<file path="src/rtl/cla_pipe_adder.sv">
// -----------------------------------------------------------------------------
// cla_pipe_adder
//
// Pipelined carry-lookahead adder. The operands are cut into GROUP-bit groups.
// Pipeline stage k (k = 1..NG) resolves group k-1 with a flat two-level
// lookahead, using that group's generate/propagate terms and the group carry
// registered by the previous stage. The critical path is one group deep,
// whatever the total width. A single global advance enable stalls every stage
// at once whenever the output is valid but not being taken.
//
// Ports
//   clk        rising-edge clock
//   reset      synchronous, active-high reset (clears valids and result regs)
//   in_valid   a, b, Ci carry an operation
//   in_ready   pipeline accepts this cycle (= advance enable, combinational)
//   a, b       WIDTH-bit operands (unsigned or two's complement)
//   Ci         carry in
//   out_valid  sum, Co, ovf hold a result
//   out_ready  consumer takes the result this cycle
//   sum        low WIDTH bits of a + b + Ci
//   Co         carry out of bit WIDTH-1
//   ovf        signed overflow (carry into MSB xor carry out of MSB)
// -----------------------------------------------------------------------------
module cla_pipe_adder #(
    parameter int WIDTH = 16,
    parameter int GROUP = 4
) (
    input  logic             clk,
    input  logic             reset,
    input  logic             in_valid,
    output logic             in_ready,
    input  logic [WIDTH-1:0] a,
    input  logic [WIDTH-1:0] b,
    input  logic             Ci,
    output logic             out_valid,
    input  logic             out_ready,
    output logic [WIDTH-1:0] sum,
    output logic             Co,
    output logic             ovf
);

    localparam int NG = WIDTH / GROUP;

    if (GROUP < 2 || GROUP > 8 || WIDTH < GROUP || (WIDTH % GROUP) != 0) begin : g_param_check
        $error("cla_pipe_adder: WIDTH must be a non-zero multiple of GROUP, GROUP in 2..8");
    end

    // Global stall: every stage moves together or not at all.
    logic adv;
    assign adv      = !out_valid || out_ready;
    assign in_ready = adv;

    for (genvar s = 0; s < NG; s++) begin : g_stage
        // Bits [HI-1:0] of the sum are final once this stage has loaded.
        localparam int HI = (s + 1) * GROUP;

        logic             vld_in;
        logic             cin;
        logic [GROUP-1:0] ga;
        logic [GROUP-1:0] gb;
        logic [GROUP-1:0] p;
        logic [GROUP-1:0] g;
        logic [GROUP:0]   c;
        logic             vld_d, vld_q;
        logic             cout_d, cout_q;
        logic [HI-1:0]    sum_d, sum_q;

        // Stage 1 reads the ports; later stages read the previous stage's
        // registered carry and the low group of its leftover operand bits.
        if (s == 0) begin : g_src
            assign vld_in = in_valid;
            assign cin    = Ci;
            assign ga     = a[GROUP-1:0];
            assign gb     = b[GROUP-1:0];
        end else begin : g_src
            assign vld_in = g_stage[s-1].vld_q;
            assign cin    = g_stage[s-1].cout_q;
            assign ga     = g_stage[s-1].g_ops.a_q[GROUP-1:0];
            assign gb     = g_stage[s-1].g_ops.b_q[GROUP-1:0];
        end

        assign p = ga ^ gb;
        assign g = ga & gb;

        // Every carry is an explicit sum of products:
        //   c[i+1] = g[i] | p[i]g[i-1] | ... | p[i]..p[0]cin
        // The loops only enumerate product terms; no term depends on an
        // earlier carry, so there is no ripple path inside the group.
        always_comb begin
            logic term;
            // NOTE: every variable gets a value before any branch or loop so
            // no path leaves it unassigned, which would infer a latch.
            term = 1'b0;
            c    = '0;
            c[0] = cin;
            for (int i = 0; i < GROUP; i++) begin
                term = cin;
                for (int k = 0; k <= i; k++) begin
                    term = term & p[k];
                end
                c[i+1] = term;
                for (int j = 0; j <= i; j++) begin
                    term = g[j];
                    for (int k = j + 1; k <= i; k++) begin
                        term = term & p[k];
                    end
                    c[i+1] = c[i+1] | term;
                end
            end
        end

        if (s == 0) begin : g_sum
            always_comb sum_d = p ^ c[GROUP-1:0];
        end else begin : g_sum
            always_comb sum_d = {p ^ c[GROUP-1:0], g_stage[s-1].sum_q};
        end

        always_comb begin
            vld_d  = vld_in;
            cout_d = c[GROUP];
        end

        // NOTE: state is updated with non-blocking assignments so every flop
        // samples the pre-edge values of its neighbours, independent of
        // block evaluation order.
        always_ff @(posedge clk) begin
            if (reset) begin
                vld_q  <= 1'b0;
                cout_q <= 1'b0;
                sum_q  <= '0;
            end else if (adv) begin
                vld_q  <= vld_d;
                cout_q <= cout_d;
                sum_q  <= sum_d;
            end
        end

        // Operand bits not yet consumed travel alongside the partial sum.
        if (s < NG - 1) begin : g_ops
            logic [WIDTH-HI-1:0] a_d, a_q;
            logic [WIDTH-HI-1:0] b_d, b_q;

            if (s == 0) begin : g_in
                always_comb begin
                    a_d = a[WIDTH-1:HI];
                    b_d = b[WIDTH-1:HI];
                end
            end else begin : g_in
                always_comb begin
                    a_d = g_stage[s-1].g_ops.a_q[WIDTH-HI+GROUP-1:GROUP];
                    b_d = g_stage[s-1].g_ops.b_q[WIDTH-HI+GROUP-1:GROUP];
                end
            end

            // NOTE: pure datapath with no reset; a stale value here only ever
            // travels next to a cleared valid bit and is never reported.
            always_ff @(posedge clk) begin
                if (adv) begin
                    a_q <= a_d;
                    b_q <= b_d;
                end
            end
        end

        // The last group sees the MSB, so it alone can form signed overflow.
        if (s == NG - 1) begin : g_last
            logic ovf_d, ovf_q;

            always_comb ovf_d = c[GROUP-1] ^ c[GROUP];

            always_ff @(posedge clk) begin
                if (reset) begin
                    ovf_q <= 1'b0;
                end else if (adv) begin
                    ovf_q <= ovf_d;
                end
            end
        end
    end

    assign out_valid = g_stage[NG-1].vld_q;
    assign sum       = g_stage[NG-1].sum_q;
    assign Co        = g_stage[NG-1].cout_q;
    assign ovf       = g_stage[NG-1].g_last.ovf_q;

endmodule

</file>
<file path="config.mk">
export PLATFORM = asap7
export DESIGN_NAME = cla_pipe_adder
export DESIGN_NICKNAME = d
export VERILOG_FILES = /design/src/rtl/cla_pipe_adder.sv
export SDC_FILE = /design/constraint.sdc
export NUM_CORES = 1
export LEC_CHECK = 0
export BUFFER_PORTS_ARGS = -buffer_cell BUFx2_ASAP7_75t_R
export CAP_MARGIN = 20
export CORE_MARGIN = 1
export CORE_UTILIZATION = 50
export CORNER = BC
export DETAILED_ROUTE_END_ITERATION = 16
export GPL_TIMING_DRIVEN = 0
export PLACE_DENSITY_LB_ADDON = 0.25
export SLEW_MARGIN = 40
export SYNTH_ARGS = -nofsm -noshare
export SYNTH_HDL_FRONTEND = slang
export SYNTH_SLANG_ARGS = --single-unit
export TNS_END_PERCENT = 30
</file>
<file path="constraint.sdc">
# times in ps, capacitances in fF
create_clock -name clk -period 245 [get_ports clk]
set_clock_uncertainty 10 [all_clocks]
set_input_delay 36.75 -clock clk [delete_from_list [all_inputs] [get_ports clk]]
set_output_delay 36.75 -clock clk [all_outputs]
set_load 5 [all_outputs]
</file>
## Yosys cells after proc, flatten, opt, wreduce, memory -nomap -nowiden

Cells that the tools add are included.
Widths: inputs -> output; s select.

| operators by class | value |
|---|---|
| reduce and logical (&&, ||, !) cells | 2 |
| bitwise logic cells | 93 |

Operator list:

| kind | count |
|---|---|
| $and 1x1->1 | 40 |
| $or 1x1->1 | 40 |
| $xor 4x4->4 | 8 |
| $and 4x4->4 | 4 |
| $logic_not 1->1 | 1 |
| $logic_or 1x1->1 | 1 |
| $xor 1x1->1 | 1 |

| word-level totals | value |
|---|---|
| output and inout port bits | 20 |
| register bits | 97 |

## Longest topological paths before layout

Gate-level depths: netlist (run 1).

| depth | value |
|---|---|
| depth in word-level cells | 10 |
| gate-level depth with buffers | 10 |
| gate-level depth less buffers | 10 |

## Worst setup path before layout (run 1)

Ideal clock, no wire load.

| timing path | value |
|---|---|
| kind | register to register |
| start | reg g_stage[0].g_ops.a_q[0] |
| end | reg g_stage[1].sum_q[7] |
| slack | 26.0 ps |
| data required time | 219.8 ps |
| arrival time | 193.9 ps |
| period minus slack after synthesis | 219.0 ps |
| stages on the path, launching flop included | 11 |
| cell sequence | DFFHQNx1 INVx1 FAx1 INVx1 FAx1 INVx1 FAx1 INVx1 FAx1 NAND2x1 OA211x2 |

| between the ends | value |
|---|---|
| word-level cells in the longest chain between the ends | 8 |

Ends and longest elaborated chain:

| item | line | RTL |
|---|---|---|
| start: declaration | 140 | `logic [WIDTH-HI-1:0] a_d, a_q;` |
| start signal: assignment | 159 | `a_q <= a_d;` |
| $xor 4x4->4 | 82 | `assign p = ga ^ gb;` |
| $and 1x1->1 (3 in a row) | 99 | `term = term & p[k];` |
| $or 1x1->1 (*) (3 in a row) | 107 | `c[i+1] = c[i+1] \| term;` |
| $xor 4x4->4 (*) | 115 | `always_comb sum_d = {p ^ c[GROUP-1:0], g_stage[s-1].sum_q};` |
| end signal: assignment | 134 | `sum_q <= sum_d;` |
| end: declaration | 66 | `logic [HI-1:0] sum_d, sum_q;` |

Mark *: on every way between the ends. The rest lies on a longest branch, timed or not.
A chain may end at the register's enable or synchronous reset.

## Worst setup path after layout (run 1)

Ends and elaborated chain as after synthesis.

==> results of run 1 <==
-- worst paths after layout --
path	start	to	cells after the start
min reg2reg	g_stage[1].g_ops.b_q[6]$_DFFE_PP_	g_stage[2].g_ops.b_q[2]$_DFFE_PP_	1
max	g_stage[0].g_ops.a_q[0]$_DFFE_PP_	g_stage[1].sum_q[7]$_SDFFE_PP0P_	10
max reg2reg	g_stage[0].g_ops.a_q[0]$_DFFE_PP_	g_stage[1].sum_q[7]$_SDFFE_PP0P_	10
min	reset	Co$_SDFFE_PP0P_	4
-- state kept, by name, summed over array words and instances (netlist names) --
name and cells:
g_stage.g_ops.a_q 24, g_stage.g_ops.b_q 24, g_stage.sum_q 24, sum 16, g_stage.cout_q 3, g_stage.vld_q 3
Co 1, out_valid 1, ovf 1
-- report_power, final --
part	total [mW]	leakage, nW	switching (mW)	internal, mW
registers	0.697	15.2	0.0331	0.664
clock network	0.305	0.984	0.222	0.0829
logic	0.256	25.3	0.122	0.133
-- worst max-delay path: cells and delay by family (launching register included) --
kind                     cells  cell delay, ps
adder cells (fa/ha/maj)      4              88
buffers and inverters        4              49
AO/OA/AOI/OAI                1              20
flip-flops                   1              41
AND/OR/NAND/NOR              1              13
-- timing repair --
action / CTS / global route
endpoints found under the hold margin: 28 / 0
setup buffers: 0 / 5
setup endpoints to repair: 1 / 1
hold buffers: 51 / 0
gates resized for setup: 1 / 1
-- stage by stage --
| stage | utilization (%) | setup slack [ps] |
|---|---|---|
| after global routing | 61.3 | 4.62 |
| after floorplan | - | 26.0 |
| after global placement | 56.3 | 17.7 |
| after detailed placement | 56.3 | 15.9 |
| final | 61.3 | 15.3 |
| after CTS | 60.9 | 0.0778 |
-- layout by cell type (no fill, tap or decap) --
cell      count
BUFx4f        2
DFFHQNx1     97
AND3x1        2
OA211x2      46
BUFx3        10
AO221x1       1
NOR2x1       17
OA21x2       12
INVx3         1
FAx1         15
BUFx2       133
NOR3x1        2
AO21x1       25
OR3x1         1
OR2x2         2
INVx6         3
NOR2x2        1
MAJx2         1
AND2x2       20
INVx1        71
BUFx6f        1
INVx5         3
NAND2x1      56
XNOR2x2       1
AOI21x1      14
-- cells by family (layout without fill, tap and decap cells) --
logic type	count (synthesis)	in the layout	synth area share [%]
compound gates	98	98	18.7
xor+xnor	1	1	0.284
fa+ha+maj	16	16	5.66
buf+inv	97	224	9.22
flops	97	97	50.1
simple gates	101	101	16.0
-- cell type report --
type                            instances  area (um^2)
Fill cell                             596         43.2
Sequential cell                        97         28.3
Multi-Input combinational cell        216         22.9
Timing Repair Buffer                  112         8.24
Inverter                               72         3.21
Tap cell                               78         2.27
Buffer                                 24         1.94
Clock buffer                           10        0.773
Clock inverter                          6        0.627
-- metal layers --
layer	vias to the layer above	global-route usage, %
M1	1503	-
M2	1972	15.6
M3	117	16.0
M4	39	2.39
M5	0	2.45
M6	0	0
M7	-	0
==> results_dict.tcl, run 1 <==
set metrics [dict create \
    synth.most_common_cell "DFFHQNx1" \
    rows 39 \
    core_area_um2 111 \
    rsz0062_at_grt "false" \
    peakVddDrop_uv 6520 \
    layout-drive-gt1-share_pct 43.9 \
    clock_sinks 97 \
    clock_latency_ps 52 \
    arrival_ps 263 \
    synth_ff_type "DFFHQNx1" \
    drt_wl_total_um 904 \
    grtUsageTotal_pct 7.49 \
    dpl_cell_area_um2 62.8 \
    critPathSlowestCell "DFFHQNx1" \
    ctsHtreeMaxLevel 3 \
    setup_viol 0 \
    place_inst 544 \
    synth_nets 462 \
    instances_no_fill 615 \
    yosys_warnings 1 \
    async_flop_share_pct 0 \
    die_height_um 12.6 \
    max_cap_violations 0 \
    whs_ps 4.34 \
    status "finished clean" \
    syn_area_um2 56.4 \
    wl_m2_um 359 \
    start_util_pct 50.6 \
    cp_data_required_time_ps 278 \
    leakagePower_nw 41.4 \
    die_w_um 12.6 \
    wl_m3_um 461 \
    cp-end-kind "register" \
    synth_common_cells "97 x DFFHQNx1, 71 x INVx1, 56 x NAND2x1" \
    slew_violations 0 \
    cts_tree "done" \
    crit_chain "INVx1, FAx1, INVx1, FAx1, INVx1, FAx1, INVx1, FAx1, NAND2x1, OA211x2" \
    syn_inst 410 \
    dp_hpwl_um 655 \
    setup_tns_ps 0 \
    ys_seq_area_share_pct 50.1 \
    vias 3631 \
    avgSynthCellArea_um2 0.138 \
    ys_seq_elements 97 \
    tightest_slew_ps 61.6 \
    worstSetupPathType "register to register" \
    ys_types 23 \
    hold_path.class "input pin to register" \
    grt_pass1_wl_um 1590 \
    synth_area_leaders "DFFHQNx1 50%, OA211x2 9.5%, NAND2x1 8.7%" \
    drc_errors 0 \
    post-route-min-period_ps 230 \
    max_stage_delay_ps 41 \
    cts_max_path_buffers 2 \
    avgViaCountPerCell 5.90 \
    die-area_um2 159 \
    diodes 0 \
    areaGrowthSynthToFinish_pct 21.0 \
    postRouteAntennaNets 0 \
    clkTransAtPathRegs_ps 36 \
    gr-total-overflow 0 \
    fmax_mhz 4350 \
    hold_violations 0 \
    slew_headroom_pct 80.8 \
    power.total_mw 1.26 \
    start_kind "register" \
    grt_pass1_vias 3772 \
    grt_max_degree 18 \
    ff2ff_setup_slack_ps 15 \
    io_pins 57 \
    synth_top_cell_by_area "DFFHQNx1" \
    fin_area_um2 68.3 \
    dr.pass1.iters 3 \
    cts_buffers 9 \
    routedWlPerCell_um 1.47 \
    cp_max_fo 2 \
    cts-root-buf "BUFx2" \
    gp_congestion 0.523 \
    synth_top_area_share_pct 50.1 \
    routed.top_layer "M5" \
    wl_m4_um 49 \
    fin_nets 584 \
    drt-initial-drc-count 99 \
    port_buffers 56 \
    fin_crit_sh_pct 93.7 \
    powerDensity_nw_per_um2 18400 \
]
Power figures use the tool's default switching activity.
==> inputs of run 2 (changes only) <==
PLACE_DENSITY = 0.72   (was default)
PLACE_DENSITY_LB_ADDON = default   (was 0.25)
==> run 2 against run 1 <==
  * Cell area up 0.53%
  * Flip-flop and latch count unchanged
  * Critical path depth stayed put
  * Via count down 0.96%
  * Die area is the same
  * Routed wire length rose by 0.88%
  * Worst setup slack worse by 2.0 ps
  * First-iteration DRC count shrank 45%
  * Hold slack better by 1.8 ps
  * Clock power increased by 23%
  * Critical path type unchanged
  * Critical endpoint unchanged
  * Highest routed layer unchanged
==> results_dict.tcl, run 2 (synthesized netlist as in run 1, its figures left out) <==
set metrics [dict create \
    status "finished clean" \
    powerDensity_nw_per_um2 19300 \
    fin_crit_sh_pct 94.6 \
    setup_viol 0 \
    die_height_um 12.6 \
    grt_pass1_wl_um 1570 \
    cp_data_required_time_ps 276 \
    setup_tns_ps 0 \
    postRouteAntennaNets 0 \
    max_cap_violations 0 \
    drc_errors 0 \
    core_area_um2 111 \
    die_w_um 12.6 \
    cts_max_path_buffers 2 \
    layout-drive-gt1-share_pct 43.7 \
    peakVddDrop_uv 7580 \
    arrival_ps 263 \
    reg.largest.list "g_stage.g_ops.a_q x24, g_stage.g_ops.b_q x24, g_stage.sum_q x24" \
    gp_congestion 0.532 \
    drt_wl_total_um 912 \
    gr-usage-m4_pct 2.10 \
    worst_slack_ps 13.3 \
    leakagePower_nw 41.8 \
    cts_tree "done" \
    layout_common_cells "133 x BUFx2, 97 x DFFHQNx1, 71 x INVx1" \
    layout_commonest_cell "BUFx2" \
    grt.m2_usage_pct 16.0 \
    critPathBufInv 4 \
    port_buffers 56 \
    fin_area_um2 68.7 \
    drt-initial-drc-count 54 \
    worstSetupPathType "register to register" \
    clock_sinks 97 \
    routedWlPerCell_um 1.49 \
    cts_buffers 9 \
    io_pins 57 \
    fin_nets 583 \
    die-area_um2 159 \
    grtUsageTotal_pct 7.47 \
    gr-total-overflow 0 \
    critPathTopFamily "adder cells" \
    avgViaCountPerCell 5.87 \
    grt_pass1_vias 3635 \
    slew_headroom_pct 81.2 \
    rows 39 \
    dpl_worst_slack_ps 14.8 \
    diodes 0 \
    dr.pass1.iters 2 \
    tightest_slew_ps 60.3 \
    start_kind "register" \
    cp_max_fo 2 \
    areaGrowthSynthToFinish_pct 21.6 \
    vias 3596 \
    fmax_mhz 4320 \
    critPathSlowestCell "DFFHQNx1" \
    grt.busiest_layer "M2" \
    hold_violations 0 \
    cp-end-kind "register" \
    dp_hpwl_um 655 \
    grt_max_degree 18 \
    hold_path.class "input pin to register" \
    post-route-min-period_ps 232 \
    cts-root-buf "BUFx2" \
    start_util_pct 50.6 \
    dpl_cell_area_um2 62.8 \
    rsz0062_at_grt "false" \
    whs_ps 6.15 \
    ctsHtreeMaxLevel 3 \
    crit_chain "INVx1, FAx1, INVx1, FAx1, INVx1, FAx1, INVx1, FAx1, NAND2x1, OA211x2" \
    m3_usage_pct 15.4 \
    clock_latency_ps 50 \
    clkTransAtPathRegs_ps 34 \
    max_stage_delay_ps 41 \
    slew_violations 0 \
]
[run 2: cell count changes in the layout (fill, tap and decap cells not counted), sizes merged]
| cell | delta |
|---|---|
| INV | -4 |
| BUF | +2 |
[run 2: where the power goes]
| part | switching, mW | internal (mW) | total [mW] | leakage, nW |
|---|---|---|---|---|
| combinational | 0.122 | 0.133 | 0.255 | 25.1 |
| sequential | 0.0329 | 0.663 | 0.696 | 15.2 |
| clock | 0.200 | 0.175 | 0.376 | 1.52 |
| total | 0.355 | 0.972 | 1.33 | 41.8 |
[run 2: repair_timing]
| item | 4_1_cts | 5_1_grt |
|---|---|---|
| pin swaps | 0 | 0 |
| hold buffers | 51 | 0 |
| setup buffers | 0 | 4 |
| endpoints found under the setup margin | 1 | 1 |
| gates resized for setup | 1 | 1 |
| endpoints found under the hold margin | 28 | 0 |
[run 2: worst reg2reg max path: stages, from the launching register on]
cell	delay [ps]
DFFHQNx1	41
INVx1	13
FAx1	19
INVx1	12
FAx1	17
INVx1	12
FAx1	18
INVx1	12
FAx1	35
NAND2x1	13
OA211x2	20
[run 2: final cells by class]
cell class | count | area, um^2
multi-input combinational | 216 | 22.9
buffer | 24 | 1.94
fill | 600 | 42.8
inverter | 72 | 3.21
timing repair buffer | 111 | 8.15
clock buffer | 13 | 1.68
sequential | 97 | 28.3
clock inverter | 2 | 0.175
tap | 78 | 2.27
[run 2: final timing paths]
check / cells after the start / slack [ps] / to / start
worst min-delay path: 4 / 6 / Co$_SDFFE_PP0P_ / reset
worst max register to register: 10 / 13 / g_stage[1].sum_q[7]$_SDFFE_PP0P_ / g_stage[0].cout_q$_SDFFE_PP0P_
worst min register to register: 1 / 26 / g_stage[1].g_ops.b_q[5]$_DFFE_PP_ / g_stage[0].g_ops.b_q[9]$_DFFE_PP_
worst max-delay path: 10 / 13 / g_stage[1].sum_q[7]$_SDFFE_PP0P_ / g_stage[0].cout_q$_SDFFE_PP0P_
[run 2: metal layers]
layer  vias up  share of wire [%]  routed length (um)
M3         156                 49                 448
M1        1499                  -                   -
M2        1894                 40                 366
M5           0                3.8                  35
M7           -                  0                   0
M4          47                6.7                  61
M6           0                  0                   0
[run 2: per-stage QoR]
stage / std cells / power, mW / utilization [%]
final: 613 / 1.33 / 61.6
after global routing: 613 / 1.36 / 61.6
after CTS: 609 / 1.33 / 61.3
after detailed placement: 544 / 0.955 / 56.3
after global placement: 544 / 0.953 / 56.3
after floorplan: 410 / 0.908 / -
==> inputs of run 3 (changes only) <==
PLACE_DENSITY = 0.84   (was 0.72)
==> run 3 against run 2 <==
  * Hold slack worse by 0.17 ps
  * Cell area up 0.38%
  * Die area unchanged
  * Worst setup slack gained 0.42 ps
  * Largest power group unchanged
  * Critical endpoint is now in_ready
==> results_dict.tcl, run 3 (synthesized netlist as in run 1, its figures left out) <==
set metrics [dict create \
    cp-end-kind "primary output" \
    finish.utilization_pct 61.8 \
    post-route-min-period_ps 231 \
    reg.largest.list "g_stage.g_ops.a_q x24, g_stage.g_ops.b_q x24, g_stage.sum_q x24" \
    grtUsageTotal_pct 7.67 \
    slew_headroom_pct 80.6 \
    rows 39 \
    hold_path.class "input pin to register" \
    clock_latency_ps 50 \
    die-area_um2 159 \
    layout_commonest_cell "BUFx2" \
    core_area_um2 111 \
    areaGrowthSynthToFinish_pct 22.1 \
    fin_crit_sh_pct 94.4 \
    cts-root-buf "BUFx2" \
    diodes 0 \
    worst_slack_ps 13.7 \
    wl_m2_um 346 \
    io_pins 57 \
    layout-drive-gt1-share_pct 43.8 \
    whs_ps 5.98 \
    powerDensity_nw_per_um2 19600 \
    worstSetupPathType "register to primary output" \
    status "finished clean" \
    cp_max_fo 10 \
    port_buffers 56 \
    setup_viol 0 \
    grt_pass1_vias 3785 \
    gr-total-overflow 0 \
    wl_m3_um 478 \
    dpl_worst_slack_ps 16.0 \
    hold_violations 0 \
    peakVddDrop_uv 6740 \
    cts_tree "done" \
    arrival_ps 185 \
    leakagePower_nw 42.1 \
    die_w_um 12.6 \
    nFillCells 495 \
    die_height_um 12.6 \
    slew_violations 0 \
    layout_common_cells "133 x BUFx2, 97 x DFFHQNx1, 71 x INVx1" \
    start_util_pct 50.6 \
    gp_congestion 0.545 \
    routedWlPerCell_um 1.52 \
    max_cap_violations 0 \
    dpl_cell_area_um2 62.8 \
    place_inst 544 \
    dr.pass1.iters 4 \
    setup_tns_ps 0 \
    rsz0062_at_grt "false" \
    drt-initial-drc-count 77 \
    clock_sinks 97 \
    clkTransAtPathRegs_ps 32 \
    ctsHtreeMaxLevel 3 \
    dp_hpwl_um 682 \
    drc_errors 0 \
    power.total_mw 1.35 \
    start_kind "register" \
    fin_nets 584 \
    avgViaCountPerCell 6.00 \
    cts_buffers 9 \
    fin_area_um2 68.9 \
    grt_pass1_wl_um 1610 \
    drt_wl_total_um 933 \
    fmax_mhz 4320 \
    postRouteAntennaNets 0 \
    cp_data_required_time_ps 198 \
    grt_max_degree 18 \
    cts_max_path_buffers 2 \
    tightest_slew_ps 62.0 \
    vias 3681 \
    instances_no_fill 614 \
    wl_m4_um 70 \
]
==> run 3: changes by cell type in the layout (fill, tap and decap cells not counted) <==
cell / delta
BUFx24: +1
BUFx12: -1
BUFx3: +1
INVx3: +1
INVx5: -1
==> run 3: path summary, 6_finish.rpt <==
| kind | cells past startpoint | to | slack, ps | from |
|---|---|---|---|---|
| worst min-delay path | 4 | Co$_SDFFE_PP0P_ | 6 | reset |
| worst max-delay path | 4 | in_ready | 14 | out_valid$_SDFFE_PP0P_ |
| worst min register to register | 1 | g_stage[1].g_ops.b_q[7]$_DFFE_PP_ | 26 | g_stage[0].g_ops.b_q[11]$_DFFE_PP_ |
| worst max register to register | 10 | g_stage[1].sum_q[7]$_SDFFE_PP0P_ | 14 | g_stage[0].g_ops.a_q[0]$_DFFE_PP_ |
==> run 3: critical path: stages, from the launching register on <==
cell	delay [ps]
DFFHQNx1	49
NOR2x2	21
INVx5	14
BUFx4f	22
BUFx2	23
==> run 3: power by group <==
group	switching (mW)	total, mW	internal [mW]
combinational	0.123	0.257	0.133
sequential	0.0334	0.697	0.663
clock	0.200	0.400	0.201
==> run 3: final cells by class <==
type / instances / area [um^2] / area share (%)
flip-flops and latches: 97 / 28.3 / 41.0
multi-input cells: 216 / 22.9 / 33.3
repair buffers: 112 / 8.24 / 12.0
inverters: 72 / 3.21 / 4.65
well taps: 78 / 2.27 / 3.30
plain buffers: 24 / 1.94 / 2.81
clock buffers: 13 / 1.88 / 2.73
clock inverters: 2 / 0.146 / 0.212
==> run 3: repair_timing <==
item	CTS	global route
endpoints found under the hold margin	27	2
pin swaps	0	0
hold buffers	49	2
resized for setup	1	1
endpoints found under the setup margin	1	1
setup buffers	0	5
==> run 3: routing by layer <==
metal,part of all wire (%),global-route usage (%)
M2,37,15.5
M3,51,16.3
M4,7.5,2.37
M5,4.1,3.19
M6,0,0
M7,0,0
